### src/rtl/arc4_pkg.sv
// Shared ARC4 definitions: byte type, memory layout constants and the
// PRGA state encoding used by the pseudo-random generation stage.
package arc4_pkg;

  typedef logic [7:0] byte_t;

  // ct[0] / pt[0] hold the message length; the message follows it.
  localparam byte_t LEN_ADDR    = 8'd0;
  localparam int    MSG_MAX_LEN = 255;

  typedef enum logic [3:0] {
    PRGA_IDLE   = 4'd0,
    PRGA_RD_LEN = 4'd1,
    PRGA_WR_LEN = 4'd2,
    PRGA_RD_SI  = 4'd3,
    PRGA_CALC_J = 4'd4,
    PRGA_RD_SJ  = 4'd5,
    PRGA_CAP_SJ = 4'd6,
    PRGA_WR_I   = 4'd7,
    PRGA_WR_J   = 4'd8,
    PRGA_RD_PAD = 4'd9,
    PRGA_WR_PT  = 4'd10
  } prga_state_e;

endpackage

### src/rtl/prga_if.sv
// Start handshake plus the S, ciphertext and plaintext memory buses of the
// PRGA stage. master = the PRGA engine, slave = memories / controller.
interface prga_if;
  import arc4_pkg::*;

  logic  en;
  logic  rdy;
  byte_t s_addr;
  byte_t s_rddata;
  byte_t s_wrdata;
  logic  s_wren;
  byte_t ct_addr;
  byte_t ct_rddata;
  byte_t pt_addr;
  byte_t pt_wrdata;
  logic  pt_wren;

  modport master (
    input  en, s_rddata, ct_rddata,
    output rdy, s_addr, s_wrdata, s_wren, ct_addr, pt_addr, pt_wrdata, pt_wren
  );

  modport slave (
    output en, s_rddata, ct_rddata,
    input  rdy, s_addr, s_wrdata, s_wren, ct_addr, pt_addr, pt_wrdata, pt_wren
  );

endinterface

### src/rtl/prga.sv
// ARC4 pseudo-random generation and decryption. Walks the permuted S-box,
// swaps S[i]/S[j] per byte and XORs the pad byte with the ciphertext.
// Memory addresses and write enables are registered: each is loaded on the
// edge entering the state that presents it, so read data comes back in the
// following state. Plaintext writes depend on read data, so they are
// registered on leaving WR_LEN / WR_PT and land one cycle later.
module prga
  import arc4_pkg::*;
(
  input  logic      clk,
  input  logic      rst_n,
  prga_if.master    bus
);

  prga_state_e state, state_n;

  logic  rdy, rdy_n;
  byte_t s_addr, s_addr_n;
  byte_t s_wrdata, s_wrdata_n;
  logic  s_wren, s_wren_n;
  byte_t ct_addr, ct_addr_n;
  byte_t pt_addr, pt_addr_n;
  byte_t pt_wrdata, pt_wrdata_n;
  logic  pt_wren, pt_wren_n;

  byte_t i, i_n;
  byte_t j, j_n;
  byte_t k, k_n;
  byte_t len, len_n;

  // Datapath captures; only meaningful while a message is in flight.
  byte_t si, sj, c;
  logic  si_ld, sj_ld;

  assign bus.rdy       = rdy;
  assign bus.s_addr    = s_addr;
  assign bus.s_wrdata  = s_wrdata;
  assign bus.s_wren    = s_wren;
  assign bus.ct_addr   = ct_addr;
  assign bus.pt_addr   = pt_addr;
  assign bus.pt_wrdata = pt_wrdata;
  assign bus.pt_wren   = pt_wren;

  // State, control and registered memory-port outputs.
  always_ff @(posedge clk or negedge rst_n) begin
    if (!rst_n) begin
      state     <= PRGA_IDLE;
      rdy       <= 1'b0;
      s_addr    <= '0;
      s_wrdata  <= '0;
      s_wren    <= 1'b0;
      ct_addr   <= '0;
      pt_addr   <= '0;
      pt_wrdata <= '0;
      pt_wren   <= 1'b0;
      i         <= '0;
      j         <= '0;
      k         <= '0;
      len       <= '0;
    end else begin
      state     <= state_n;
      rdy       <= rdy_n;
      s_addr    <= s_addr_n;
      s_wrdata  <= s_wrdata_n;
      s_wren    <= s_wren_n;
      ct_addr   <= ct_addr_n;
      pt_addr   <= pt_addr_n;
      pt_wrdata <= pt_wrdata_n;
      pt_wren   <= pt_wren_n;
      i         <= i_n;
      j         <= j_n;
      k         <= k_n;
      len       <= len_n;
    end
  end

  // Capture S[i], S[j] and the ciphertext byte as they come back from memory.
  always_ff @(posedge clk) begin
    if (si_ld) begin
      si <= bus.s_rddata;
      c  <= bus.ct_rddata;
    end
    if (sj_ld) begin
      sj <= bus.s_rddata;
    end
  end

  // Next-state and next-output decode; values are those of the state entered.
  always_comb begin
    state_n     = state;
    rdy_n       = rdy;
    s_addr_n    = s_addr;
    s_wrdata_n  = s_wrdata;
    s_wren_n    = 1'b0;
    ct_addr_n   = ct_addr;
    pt_addr_n   = pt_addr;
    pt_wrdata_n = pt_wrdata;
    pt_wren_n   = 1'b0;
    i_n         = i;
    j_n         = j;
    k_n         = k;
    len_n       = len;
    si_ld       = 1'b0;
    sj_ld       = 1'b0;

    case (state)
      PRGA_IDLE: begin
        rdy_n = 1'b1;
        if (rdy && bus.en) begin
          rdy_n     = 1'b0;
          ct_addr_n = LEN_ADDR;
          i_n       = 8'd0;
          j_n       = 8'd0;
          k_n       = 8'd1;
          state_n   = PRGA_RD_LEN;
        end
      end

      PRGA_RD_LEN: begin
        state_n = PRGA_WR_LEN;
      end

      PRGA_WR_LEN: begin
        len_n       = bus.ct_rddata;
        pt_addr_n   = LEN_ADDR;
        pt_wrdata_n = bus.ct_rddata;
        pt_wren_n   = 1'b1;
        if (bus.ct_rddata == 8'd0) begin
          rdy_n   = 1'b1;
          state_n = PRGA_IDLE;
        end else begin
          i_n       = 8'd1;
          s_addr_n  = 8'd1;
          ct_addr_n = k;
          state_n   = PRGA_RD_SI;
        end
      end

      PRGA_RD_SI: begin
        state_n = PRGA_CALC_J;
      end

      PRGA_CALC_J: begin
        si_ld    = 1'b1;
        j_n      = j + bus.s_rddata;
        s_addr_n = j + bus.s_rddata;
        state_n  = PRGA_RD_SJ;
      end

      PRGA_RD_SJ: begin
        state_n = PRGA_CAP_SJ;
      end

      PRGA_CAP_SJ: begin
        sj_ld      = 1'b1;
        s_addr_n   = i;
        s_wrdata_n = bus.s_rddata;
        s_wren_n   = 1'b1;
        state_n    = PRGA_WR_I;
      end

      PRGA_WR_I: begin
        s_addr_n   = j;
        s_wrdata_n = si;
        s_wren_n   = 1'b1;
        state_n    = PRGA_WR_J;
      end

      PRGA_WR_J: begin
        s_addr_n = si + sj;
        state_n  = PRGA_RD_PAD;
      end

      PRGA_RD_PAD: begin
        state_n = PRGA_WR_PT;
      end

      PRGA_WR_PT: begin
        pt_addr_n   = k;
        pt_wrdata_n = bus.s_rddata ^ c;
        pt_wren_n   = 1'b1;
        if (k == len) begin
          rdy_n   = 1'b1;
          state_n = PRGA_IDLE;
        end else begin
          k_n       = k + 8'd1;
          i_n       = i + 8'd1;
          s_addr_n  = i + 8'd1;
          ct_addr_n = k + 8'd1;
          state_n   = PRGA_RD_SI;
        end
      end

      default: begin
        rdy_n   = 1'b0;
        state_n = PRGA_IDLE;
      end
    endcase
  end

endmodule

### src/flat_wrapper.sv
// flat-port wrapper written by rule: the top's interface ports become plain ports
module prga_flat import arc4_pkg::*;
  (clk, rst_n, bus_en, bus_s_rddata, bus_ct_rddata, bus_rdy, bus_s_addr, bus_s_wrdata, bus_s_wren, bus_ct_addr, bus_pt_addr, bus_pt_wrdata, bus_pt_wren);
  prga_if bus_i ();
  input  logic clk;
  input  logic rst_n;
  input wire logic [$bits(bus_i.en)-1:0] bus_en;
  input wire logic [$bits(bus_i.s_rddata)-1:0] bus_s_rddata;
  input wire logic [$bits(bus_i.ct_rddata)-1:0] bus_ct_rddata;
  output wire logic [$bits(bus_i.rdy)-1:0] bus_rdy;
  output wire logic [$bits(bus_i.s_addr)-1:0] bus_s_addr;
  output wire logic [$bits(bus_i.s_wrdata)-1:0] bus_s_wrdata;
  output wire logic [$bits(bus_i.s_wren)-1:0] bus_s_wren;
  output wire logic [$bits(bus_i.ct_addr)-1:0] bus_ct_addr;
  output wire logic [$bits(bus_i.pt_addr)-1:0] bus_pt_addr;
  output wire logic [$bits(bus_i.pt_wrdata)-1:0] bus_pt_wrdata;
  output wire logic [$bits(bus_i.pt_wren)-1:0] bus_pt_wren;
  assign bus_i.en = bus_en;
  assign bus_i.s_rddata = bus_s_rddata;
  assign bus_i.ct_rddata = bus_ct_rddata;
  assign bus_rdy = bus_i.rdy;
  assign bus_s_addr = bus_i.s_addr;
  assign bus_s_wrdata = bus_i.s_wrdata;
  assign bus_s_wren = bus_i.s_wren;
  assign bus_ct_addr = bus_i.ct_addr;
  assign bus_pt_addr = bus_i.pt_addr;
  assign bus_pt_wrdata = bus_i.pt_wrdata;
  assign bus_pt_wren = bus_i.pt_wren;
  prga u_core (.clk(clk), .rst_n(rst_n), .bus(bus_i));
endmodule
### config.mk
export PLATFORM = ihp-sg13g2
export DESIGN_NAME = prga_flat
export DESIGN_NICKNAME = d
export VERILOG_FILES = /design/src/rtl/arc4_pkg.sv /design/src/rtl/prga_if.sv /design/src/rtl/prga.sv /design/src/flat_wrapper.sv
export SDC_FILE = /design/constraint.sdc
export NUM_CORES = 1
export LEC_CHECK = 0
export BUFFER_PORTS_ARGS = -buffer_cell sg13g2_buf_2
export CAP_MARGIN = 20
export CORE_MARGIN = 20
export CORE_UTILIZATION = 41
export CTS_CLUSTER_SIZE = 7
export DETAILED_ROUTE_END_ITERATION = 8
export SYNTH_ARGS = -nofsm -noshare
export SYNTH_HDL_FRONTEND = slang
export SYNTH_SLANG_ARGS = --single-unit
export TNS_END_PERCENT = 50
### constraint.sdc
create_clock -name clk -period 1.4 [get_ports clk]
set_clock_uncertainty 0.15 [all_clocks]
set_input_delay 0.07 -clock clk [delete_from_list [all_inputs] [get_ports clk]]
set_output_delay 0.07 -clock clk [all_outputs]
set_load 0.02 [all_outputs]
==> results.json, run 1 <==
{
  "status": "finished with violations",
  "violations": "max-fanout violations, negative setup slack",
  "first_pass_iters": 4,
  "cts_buffers": 17,
  "vdd_ir_drop_max_mv": 18.10,
  "synthesis.area_sq_um": 10730,
  "vias": 5175,
  "final_common_cell": "buf_1",
  "initial_core_util_pct": 41.91,
  "clock_path_buffers": 2,
  "worstSetupPathType": "flip-flop to flip-flop",
  "hp-start": "bus_s_rddata[5]",
  "cp-end-kind": "flip-flop",
  "yosysWarnings": 1,
  "area_delta_synth_final_pct": 25.04,
  "dp_hpwl_um": 17280,
  "rsz0062_at_grt": "yes",
  "cpMostUsedCell": "a22oi_1",
  "drt_iter0_markers": 279,
  "fillers": 1456,
  "drv_fanout": 1,
  "syn_avg_cell_area_sq_um": 16.46,
  "p_leak_nw": 847.4,
  "fin_cells": 870,
  "cp_slowest_cell": "dfrbpq_2",
  "root_buffer": "buf_8",
  "grtUsageTotal_pct": 7.318,
  "totalWireLength_um": 22400,
  "ys_seq_elements": 103,
  "fp-row-count": 42,
  "worst-path-buf-inv": 2,
  "wl_per_cell_um": 25.74,
  "path_max_fanout": 5,
  "crit_family": "compound AO/OA/AOI/OAI gates",
  "dp.cells": 805,
  "die_area_sq_um": 40710,
  "coreArea_sq_um": 25600,
  "worst_slew_pin_slew_ns": 0.2336,
  "place_congestion": 0.5177,
  "die_width_um": 201.8,
  "critPathArrivalTime_ns": 1.52,
  "period_needed_ns": 1.494,
  "timing.fmax_ghz": 0.6696,
  "via_per_inst": 5.948,
  "cellPowerDensity_nw_per_um2": 1041,
  "grt_pass1_vias": 5381,
  "drtAntennaViolNets": 0,
  "maxCapViolCount": 0,
  "antenna_found_initial": 0,
  "slew_violations": 0,
  "path_cells": "a22oi_1 -> nor3_2 -> buf_1 -> nor2_2 -> a221oi_1 -> buf_2 -> mux2_1 -> and4_1 -> a22oi_1",
  "finalPower_mw": 13.97,
  "antenna_cells": 0,
  "timing.final.ws_setup_ns": -0.09354,
  "most-common-layout-cells": "buf_1, dfrbpq_1, buf_2",
  "crit_path_start_kind": "flip-flop",
  "finalSetupViolations": 15,
  "die_y_um": 201.8,
  "gr-total-overflow": 0,
  "hp-class": "input port to flip-flop",
  "whs_ns": 0.04463,
  "timing_hold_violations_final": 0,
  "grt_pass1_wl_um": 34970,
  "timing.final.crit_share_pct": 106.7,
  "crit_path_max_incr_delay_ns": 0.19,
  "r2r_slack_ns": -0.09,
  "nNetsFinal": 882,
  "clk_latency_ns": 0.31,
  "grt_max_degree": 17,
  "ios": 62,
  "reg2reg_depth": 9,
  "max-slew-margin-rel_pct": 90.68,
  "path_clk_slew_ns": 0.03,
  "hold_end": "u_core.si[5]",
  "tritoncts": "built",
  "hold-path-cell-count": 3,
  "drive_above_1_share_pct": 17.82,
  "cts.sinks": 103,
  "tapCellCount": 0,
  "required_ns": 1.42,
  "numPortBuffers": 61,
  "reg2reg_from": "u_core.si[1]",
  "synth_cell_type_count": 36,
  "syn_inst": 652,
  "synth_seq_area_share_pct": 47.03,
  "drc": 0,
  "htreeDepth": 4,
  "r2r_end": "u_core.bus.s_addr[7]"
}
[per-stage QoR]
| stage | setup slack, ns | setup TNS, ns | util (%) | instance area [sq um] |
|---|---|---|---|---|
| 2_1_floorplan | -0.04123 | -0.04123 | - | 10910 |
| 3_3_place_gp | -0.03026 | -0.06427 | 46.56 | 11920 |
| 3_5_place_dp | -0.08285 | -0.7914 | 46.56 | 11920 |
| 4_1_cts | -0.08158 | -0.2831 | 51.30 | 13140 |
| 5_1_grt | -0.1666 | -2.631 | 52.40 | 13420 |
| 6_report | -0.09354 | -0.3546 | 52.40 | 13420 |
[area by class of cell]
| cell class | instances | area [sq um] | share of cell area, % |
|---|---|---|---|
| clock buffer | 17 | 749.3 | 5.585 |
| clock inverter | 9 | 48.99 | 0.3651 |
| inverter | 17 | 107.1 | 0.7978 |
| multi-input combinational | 469 | 5079 | 37.85 |
| sequential | 103 | 5060 | 37.71 |
| tie | 24 | 174.2 | 1.298 |
| timing repair buffer | 231 | 2199 | 16.39 |
[how the worst max path moves through the flow]
stage | depth (start not counted) | start | endpoint
6_report | 9 | u_core.si[1] | u_core.bus.s_addr[7]
5_1_grt | 9 | u_core.sj[1] | u_core.bus.s_addr[7]
4_1_cts | 8 | u_core.si[1] | u_core.bus.s_addr[7]
3_5_place_dp | 8 | u_core.sj[1] | u_core.bus.s_addr[7]
3_3_place_gp | 8 | u_core.sj[1] | u_core.bus.s_addr[7]
2_1_floorplan | 7 | u_core.si[1] | u_core.bus.s_addr[7]
[synth_stat cells, drive strengths merged]
cell type	count	share of area [%]
dfrbpq	103	47
o21ai	81	6.8
nand2	77	5.2
buf	62	5.4
mux2	48	8.1
a21oi	43	3.8
nor2	43	3.0
xnor2	35	4.7
and2	25	2.1
xor2	20	2.7
inv	17	0.98
a22oi	14	1.4
nand2b	12	1.0
a21o	11	1.3
nor3	11	1.0
nand3	9	0.76
or2	9	0.76
nor4	7	0.91
nand4	6	0.61
a221oi	5	0.68
and4	4	0.54
and3	3	0.36
nor2b	3	0.25
nand3b	2	0.24
or3	1	0.14
tiehi	1	0.068
[logic make-up after synthesis]
group | count (synthesis) | share of synthesized area (%)
other cells | 1 | 0.06764
buf+inv | 79 | 6.392
xor+xnor | 55 | 7.440
flops | 103 | 47.03
compound gates | 154 | 14.03
mux | 48 | 8.134
simple gates | 212 | 16.91
[worst reg2reg max path: stages (launching register included)]
cell      delay (ns)
dfrbpq_2        0.19
a22oi_1         0.10
nor3_2          0.17
buf_1           0.12
nor2_2          0.03
a221oi_1        0.14
buf_2           0.15
mux2_1          0.17
and4_1          0.08
a22oi_1         0.06
[power breakdown]
group / internal, mW / switching, mW / total, mW
logic: 2.55 / 2.78 / 5.32
clock network: 1.73 / 0.893 / 2.63
registers: 5.50 / 0.520 / 6.02
[layer usage]
| metal | wire length (um) | global-route usage, % |
|---|---|---|
| Metal2 | 11830 | 18.17 |
| Metal3 | 9981 | 11.80 |
| Metal4 | 582 | 0 |
| Metal5 | 0 | 0 |
[sequential cells by signal, summed over array words and instances (netlist names)]
| name | cells |
|---|---|
| u_core.bus.pt_wren | 1 |
| u_core.len | 8 |
| u_core.bus.pt_wrdata | 8 |
| u_core.bus.s_addr | 8 |
| u_core.si | 8 |
| u_core.bus.s_wren | 1 |
| u_core.bus.ct_addr | 8 |
| u_core.bus.rdy | 1 |
| u_core.sj | 8 |
| u_core.state | 4 |
| u_core.j | 8 |
| u_core.k | 8 |
| u_core.bus.pt_addr | 8 |
| u_core.i | 8 |
| u_core.c | 8 |
| u_core.bus.s_wrdata | 8 |
[repair_timing]
item / CTS / global route
endpoints found under the setup margin: 38 / 54
setup buffers: 13 / 13
pin swaps: 16 / 33
gates cloned: 0 / 0
endpoints found under the hold margin: 40 / 0
gates resized for setup: 16 / 38
hold buffers: 16 / 0
(Power assumes the default switching activity.)
==> run 2, diff against run 1 <==
clock period = 1.5 ns   (was 1.4 ns; I/O delays follow)
==> results.json, run 2 (synthesis gave the netlist of run 1 again) <==
{
  "hp-class": "input port to flip-flop",
  "wl_per_cell_um": 26.03,
  "drtAntennaViolNets": 0,
  "numPortBuffers": 61,
  "nNetsFinal": 842,
  "grt_pass1_wl_um": 33600,
  "multi_input_area_sq_um": 5039,
  "max-slew-margin-rel_pct": 80.76,
  "cp-end-kind": "flip-flop",
  "totalWireLength_um": 21600,
  "fin_util_pct": 50.45,
  "dr_wl_metal3_um": 10030,
  "worstSetupPathType": "flip-flop to flip-flop",
  "r2r_end": "u_core.bus.s_addr[7]",
  "critPathArrivalTime_ns": 1.57,
  "gr-total-overflow": 0,
  "dp.cells": 776,
  "worst_slew_pin_slew_ns": 0.4825,
  "vdd_ir_drop_max_mv": 30.20,
  "rsz0062_at_grt": "yes",
  "area_delta_synth_final_pct": 20.38,
  "tapCellCount": 0,
  "setup_tns_ns": -0.06980,
  "path_clk_slew_ns": 0.03,
  "hold-path-cell-count": 5,
  "most-common-layout-cells": "dfrbpq_1, buf_1, o21ai_1",
  "seq_area_sq_um": 5059,
  "drv_fanout": 1,
  "slew_violations": 0,
  "grt_max_degree": 17,
  "cts.sinks": 103,
  "reg2reg_from": "u_core.sj[1]",
  "die_y_um": 201.8,
  "finalSetupViolations": 3,
  "initial_core_util_pct": 41.91,
  "ios": 62,
  "grt_pass1_vias": 5183,
  "crit_path_start_kind": "flip-flop",
  "timing_hold_violations_final": 0,
  "finalPower_mw": 12.59,
  "cts_buffers": 17,
  "dpl_worst_slack_ns": -0.05314,
  "status": "finished with violations",
  "clk_latency_ns": 0.30,
  "grtUsageTotal_pct": 7.054,
  "wl_metal4_um": 717,
  "drive_above_1_share_pct": 15.30,
  "drt_iter0_markers": 216,
  "timing.final.ws_setup_ns": -0.04970,
  "hp-start": "bus_s_rddata[4]",
  "fin_cells": 830,
  "maxCapViolCount": 0,
  "required_ns": 1.52,
  "tritoncts": "built",
  "final_common_cell": "dfrbpq_1",
  "root_buffer": "buf_8",
  "place_congestion": 0.5218,
  "placed_area_sq_um": 11680,
  "violations": "max-fanout violations, negative setup slack",
  "wl_metal2_um": 10860,
  "design_area_sq_um": 12920,
  "r2r_slack_ns": -0.05,
  "via_per_inst": 6.059,
  "fp-row-count": 42,
  "antenna_cells": 0,
  "die_area_sq_um": 40710,
  "period_needed_ns": 1.550,
  "dp_hpwl_um": 16870,
  "hold_end": "u_core.bus.s_addr[5]",
  "htreeDepth": 4,
  "drc": 0,
  "timing.fmax_ghz": 0.6453,
  "p_leak_nw": 872.1,
  "vias": 5029,
  "coreArea_sq_um": 25600,
  "antenna_found_initial": 0,
  "cellPowerDensity_nw_per_um2": 974.6,
  "clock_path_buffers": 2,
  "first_pass_iters": 4,
  "die_width_um": 201.8,
  "whs_ns": 0.04239,
  "fillers": 1466,
  "timing.final.crit_share_pct": 103.3,
  "reg2reg_depth": 8,
  "path_max_fanout": 5
}
==> run 2: cell count changes in the layout (fill, tap and decap cells not counted), sizes merged <==
| cell | change |
|---|---|
| dlygate4sd3 | +2 |
| buf | -40 |
| dlygate4sd2 | -2 |
==> run 2: metal layers <==
layer	up-vias	share of wire, %	GRT usage, %
Metal5	-	0	0
Metal4	0	3.3	0
Metal3	129	46	11.81
Metal2	2282	50	16.96
Metal1	2618	-	-
==> run 2: how the worst max path moves through the flow <==
stage | start | endpoint
finish | u_core.sj[1] | u_core.bus.s_addr[7]
global route | u_core.sj[1] | u_core.bus.s_addr[7]
CTS | u_core.sj[1] | u_core.bus.s_addr[6]
detailed placement | u_core.k[5] | u_core.bus.ct_addr[2]
global placement | u_core.k[5] | u_core.bus.s_addr[7]
floorplan | u_core.si[1] | u_core.bus.s_addr[7]
==> run 2: critical path, cell delays in order (launching register included) <==
cell	delay, ns
dfrbpq_2	0.19
a22oi_1	0.11
nor3_2	0.19
o21ai_1	0.10
a221oi_1	0.21
buf_2	0.16
mux2_1	0.17
and4_1	0.08
a22oi_1	0.06
==> run 2: power breakdown <==
part | total (mW) | internal (mW) | switching [mW]
sequential | 5.62 | 5.13 | 0.487
combinational | 4.54 | 2.10 | 2.44
clock | 2.43 | 1.61 | 0.819
==> run 2: layout make-up <==
| class | count | area share, % |
|---|---|---|
| Multi-Input combinational cell | 469 | 39.01 |
| Clock inverter | 9 | 0.3793 |
| Tie cell | 24 | 1.349 |
| Timing Repair Buffer | 191 | 13.49 |
| Sequential cell | 103 | 39.16 |
| Inverter | 17 | 0.8147 |
| Clock buffer | 17 | 5.801 |
==> run 2: timing repair <==
item | in CTS | in global routing
hold buffers | 16 | 0
endpoints found under the hold margin | 42 | 0
setup endpoints to repair | 27 | 40
pin swaps | 3 | 20
setup buffers | 3 | 9
gates resized for setup | 3 | 18
==> run 3, diff against run 2 <==
==> constraint.sdc (replaced) <==
create_clock -name clk -period 1.5 [get_ports clk]
set_clock_uncertainty 0.15 [all_clocks]
set_input_delay 0.15 -clock clk [delete_from_list [all_inputs] [get_ports clk]]
set_output_delay 0.15 -clock clk [all_outputs]
set_load 0.02 [all_outputs]
==> results.json, run 3 (synthesis gave the netlist of run 1 again) <==
{
  "crit_path_start_kind": "flip-flop",
  "drt_iter0_markers": 334,
  "max-slew-margin-rel_pct": 84.48,
  "worst_slew_pin_slew_ns": 0.3890,
  "violations": "max-fanout violations, negative setup slack",
  "design_area_sq_um": 12940,
  "area_delta_synth_final_pct": 20.63,
  "timing.final.ws_setup_ns": -0.03484,
  "cts_buffers": 17,
  "timing.fmax_ghz": 0.6515,
  "r2r_end": "u_core.bus.s_addr[7]",
  "totalWireLength_um": 22190,
  "htreeDepth": 4,
  "grtUsageTotal_pct": 7.224,
  "die_width_um": 201.8,
  "rsz0062_at_grt": "yes",
  "startpoint": "u_core.sj[1]",
  "numPortBuffers": 61,
  "setup_tns_ns": -0.04852,
  "timing.final.crit_share_pct": 102.3,
  "die_area_sq_um": 40710,
  "dr_wl_metal3_um": 9741,
  "reg2reg_depth": 9,
  "gr-total-overflow": 0,
  "path_max_fanout": 4,
  "path_clk_slew_ns": 0.03,
  "placed_area_sq_um": 11690,
  "initial_core_util_pct": 41.91,
  "clk_latency_ns": 0.31,
  "timing_hold_violations_final": 0,
  "antenna_found_initial": 0,
  "die_y_um": 201.8,
  "final_common_cell": "buf_1",
  "grt_pass1_wl_um": 34260,
  "fin_cells": 838,
  "place_congestion": 0.5272,
  "drtAntennaViolNets": 0,
  "reg2reg_from": "u_core.sj[1]",
  "p_leak_nw": 873.3,
  "dp_hpwl_um": 17090,
  "drive_above_1_share_pct": 16.23,
  "hp-class": "input port to asynchronous set/reset pin",
  "top_layer": "Metal5",
  "cp-end-kind": "flip-flop",
  "worstSetupPathType": "flip-flop to flip-flop",
  "tapCellCount": 0,
  "via_per_inst": 6.158,
  "drc": 0,
  "vdd_ir_drop_max_mv": 13.27,
  "r2r_slack_ns": -0.03,
  "drv_fanout": 1,
  "period_needed_ns": 1.535,
  "slew_violations": 0,
  "most-common-layout-cells": "buf_1, dfrbpq_1, o21ai_1",
  "wl_metal2_um": 11720,
  "root_buffer": "buf_8",
  "finalSetupViolations": 2,
  "antenna_cells": 0,
  "wl_metal4_um": 719,
  "required_ns": 1.52,
  "status": "finished with violations",
  "fin_util_pct": 50.55,
  "fp-row-count": 42,
  "cellPowerDensity_nw_per_um2": 978.1,
  "clock_path_buffers": 2,
  "wl_per_cell_um": 26.48,
  "maxCapViolCount": 0,
  "vias": 5160,
  "dp.cells": 781,
  "critPathArrivalTime_ns": 1.55,
  "grt_max_degree": 17,
  "first_pass_iters": 4,
  "grt_pass1_vias": 5070,
  "nNetsFinal": 850,
  "coreArea_sq_um": 25600,
  "tritoncts": "built",
  "ios": 62,
  "cts.sinks": 103
}
run 3: cell count changes in the layout (fill, tap and decap cells not counted), moves of 2 or more:
cell           previous run  this run
nand2_1                  76        73
buf_1                    92       103
buf_2                    77        80
nand2b_2                  0         2
nand2b_1                 12        10
buf_8                     4         2
nand2_2                   1         4
dlygate4sd3_1            16        11
run 3: stage by stage:
stage	power (mW)	hold slack [ns]	setup slack, ns
6_report	12.66	0.02263	-0.03484
5_1_grt	13.31	0.009446	-0.1116
4_1_cts	12.50	0.008600	-0.001336
3_5_place_dp	9.952	0.1264	-0.04356
3_3_place_gp	9.804	0.1214	0.02441
2_1_floorplan	8.674	0.09701	0.05845
run 3: worst max path at each step:
stage	end	cells after the start	slack (ns)
after floorplan	u_core.bus.s_addr[7]	7	0.06
after global placement	u_core.sj[4]	5	0.02
after detailed placement	u_core.bus.s_addr[7]	8	-0.04
after CTS	u_core.bus.s_addr[7]	9	-0.001
after global routing	u_core.bus.s_addr[7]	9	-0.11
final	u_core.bus.s_addr[7]	9	-0.03
run 3: where the power goes:
part | total, mW | switching (mW) | internal, mW
clock network | 2.43 | 0.815 | 1.61
registers | 5.64 | 0.514 | 5.13
logic | 4.59 | 2.48 | 2.10
run 3: repair_timing:
item	in CTS	in global routing
hold buffers	11	0
pin swaps	6	18
setup buffers	4	16
resized for setup	5	31
setup endpoints to repair	15	51
hold endpoints to repair	20	0
run 3: layout make-up:
| class | instances | area (sq um) |
|---|---|---|
| Tie cell | 24 | 174.2 |
| Clock inverter | 9 | 48.99 |
| Clock buffer | 17 | 749.3 |
| Sequential cell | 103 | 5059 |
| Multi-Input combinational cell | 469 | 5073 |
| Timing Repair Buffer | 199 | 1735 |
| Inverter | 17 | 105.2 |
| Fill cell | 1447 | 12660 |
run 3: worst max-delay path, stage by stage, from the launching register on:
cell and delay (ns):
dfrbpq_2 0.20, a22oi_1 0.11, nor3_2 0.16, buf_2 0.13, o21ai_1 0.06, a221oi_1 0.11, buf_2 0.15, mux2_1 0.18
and4_1 0.09, a22oi_1 0.06
run 3: routing by layer:
| layer | vias up | track usage [%] |
|---|---|---|
| Metal1 | 2633 | - |
| Metal2 | 2367 | 18.39 |
| Metal3 | 158 | 11.30 |
| Metal4 | 2 | 0 |
| Metal5 | - | 0 |
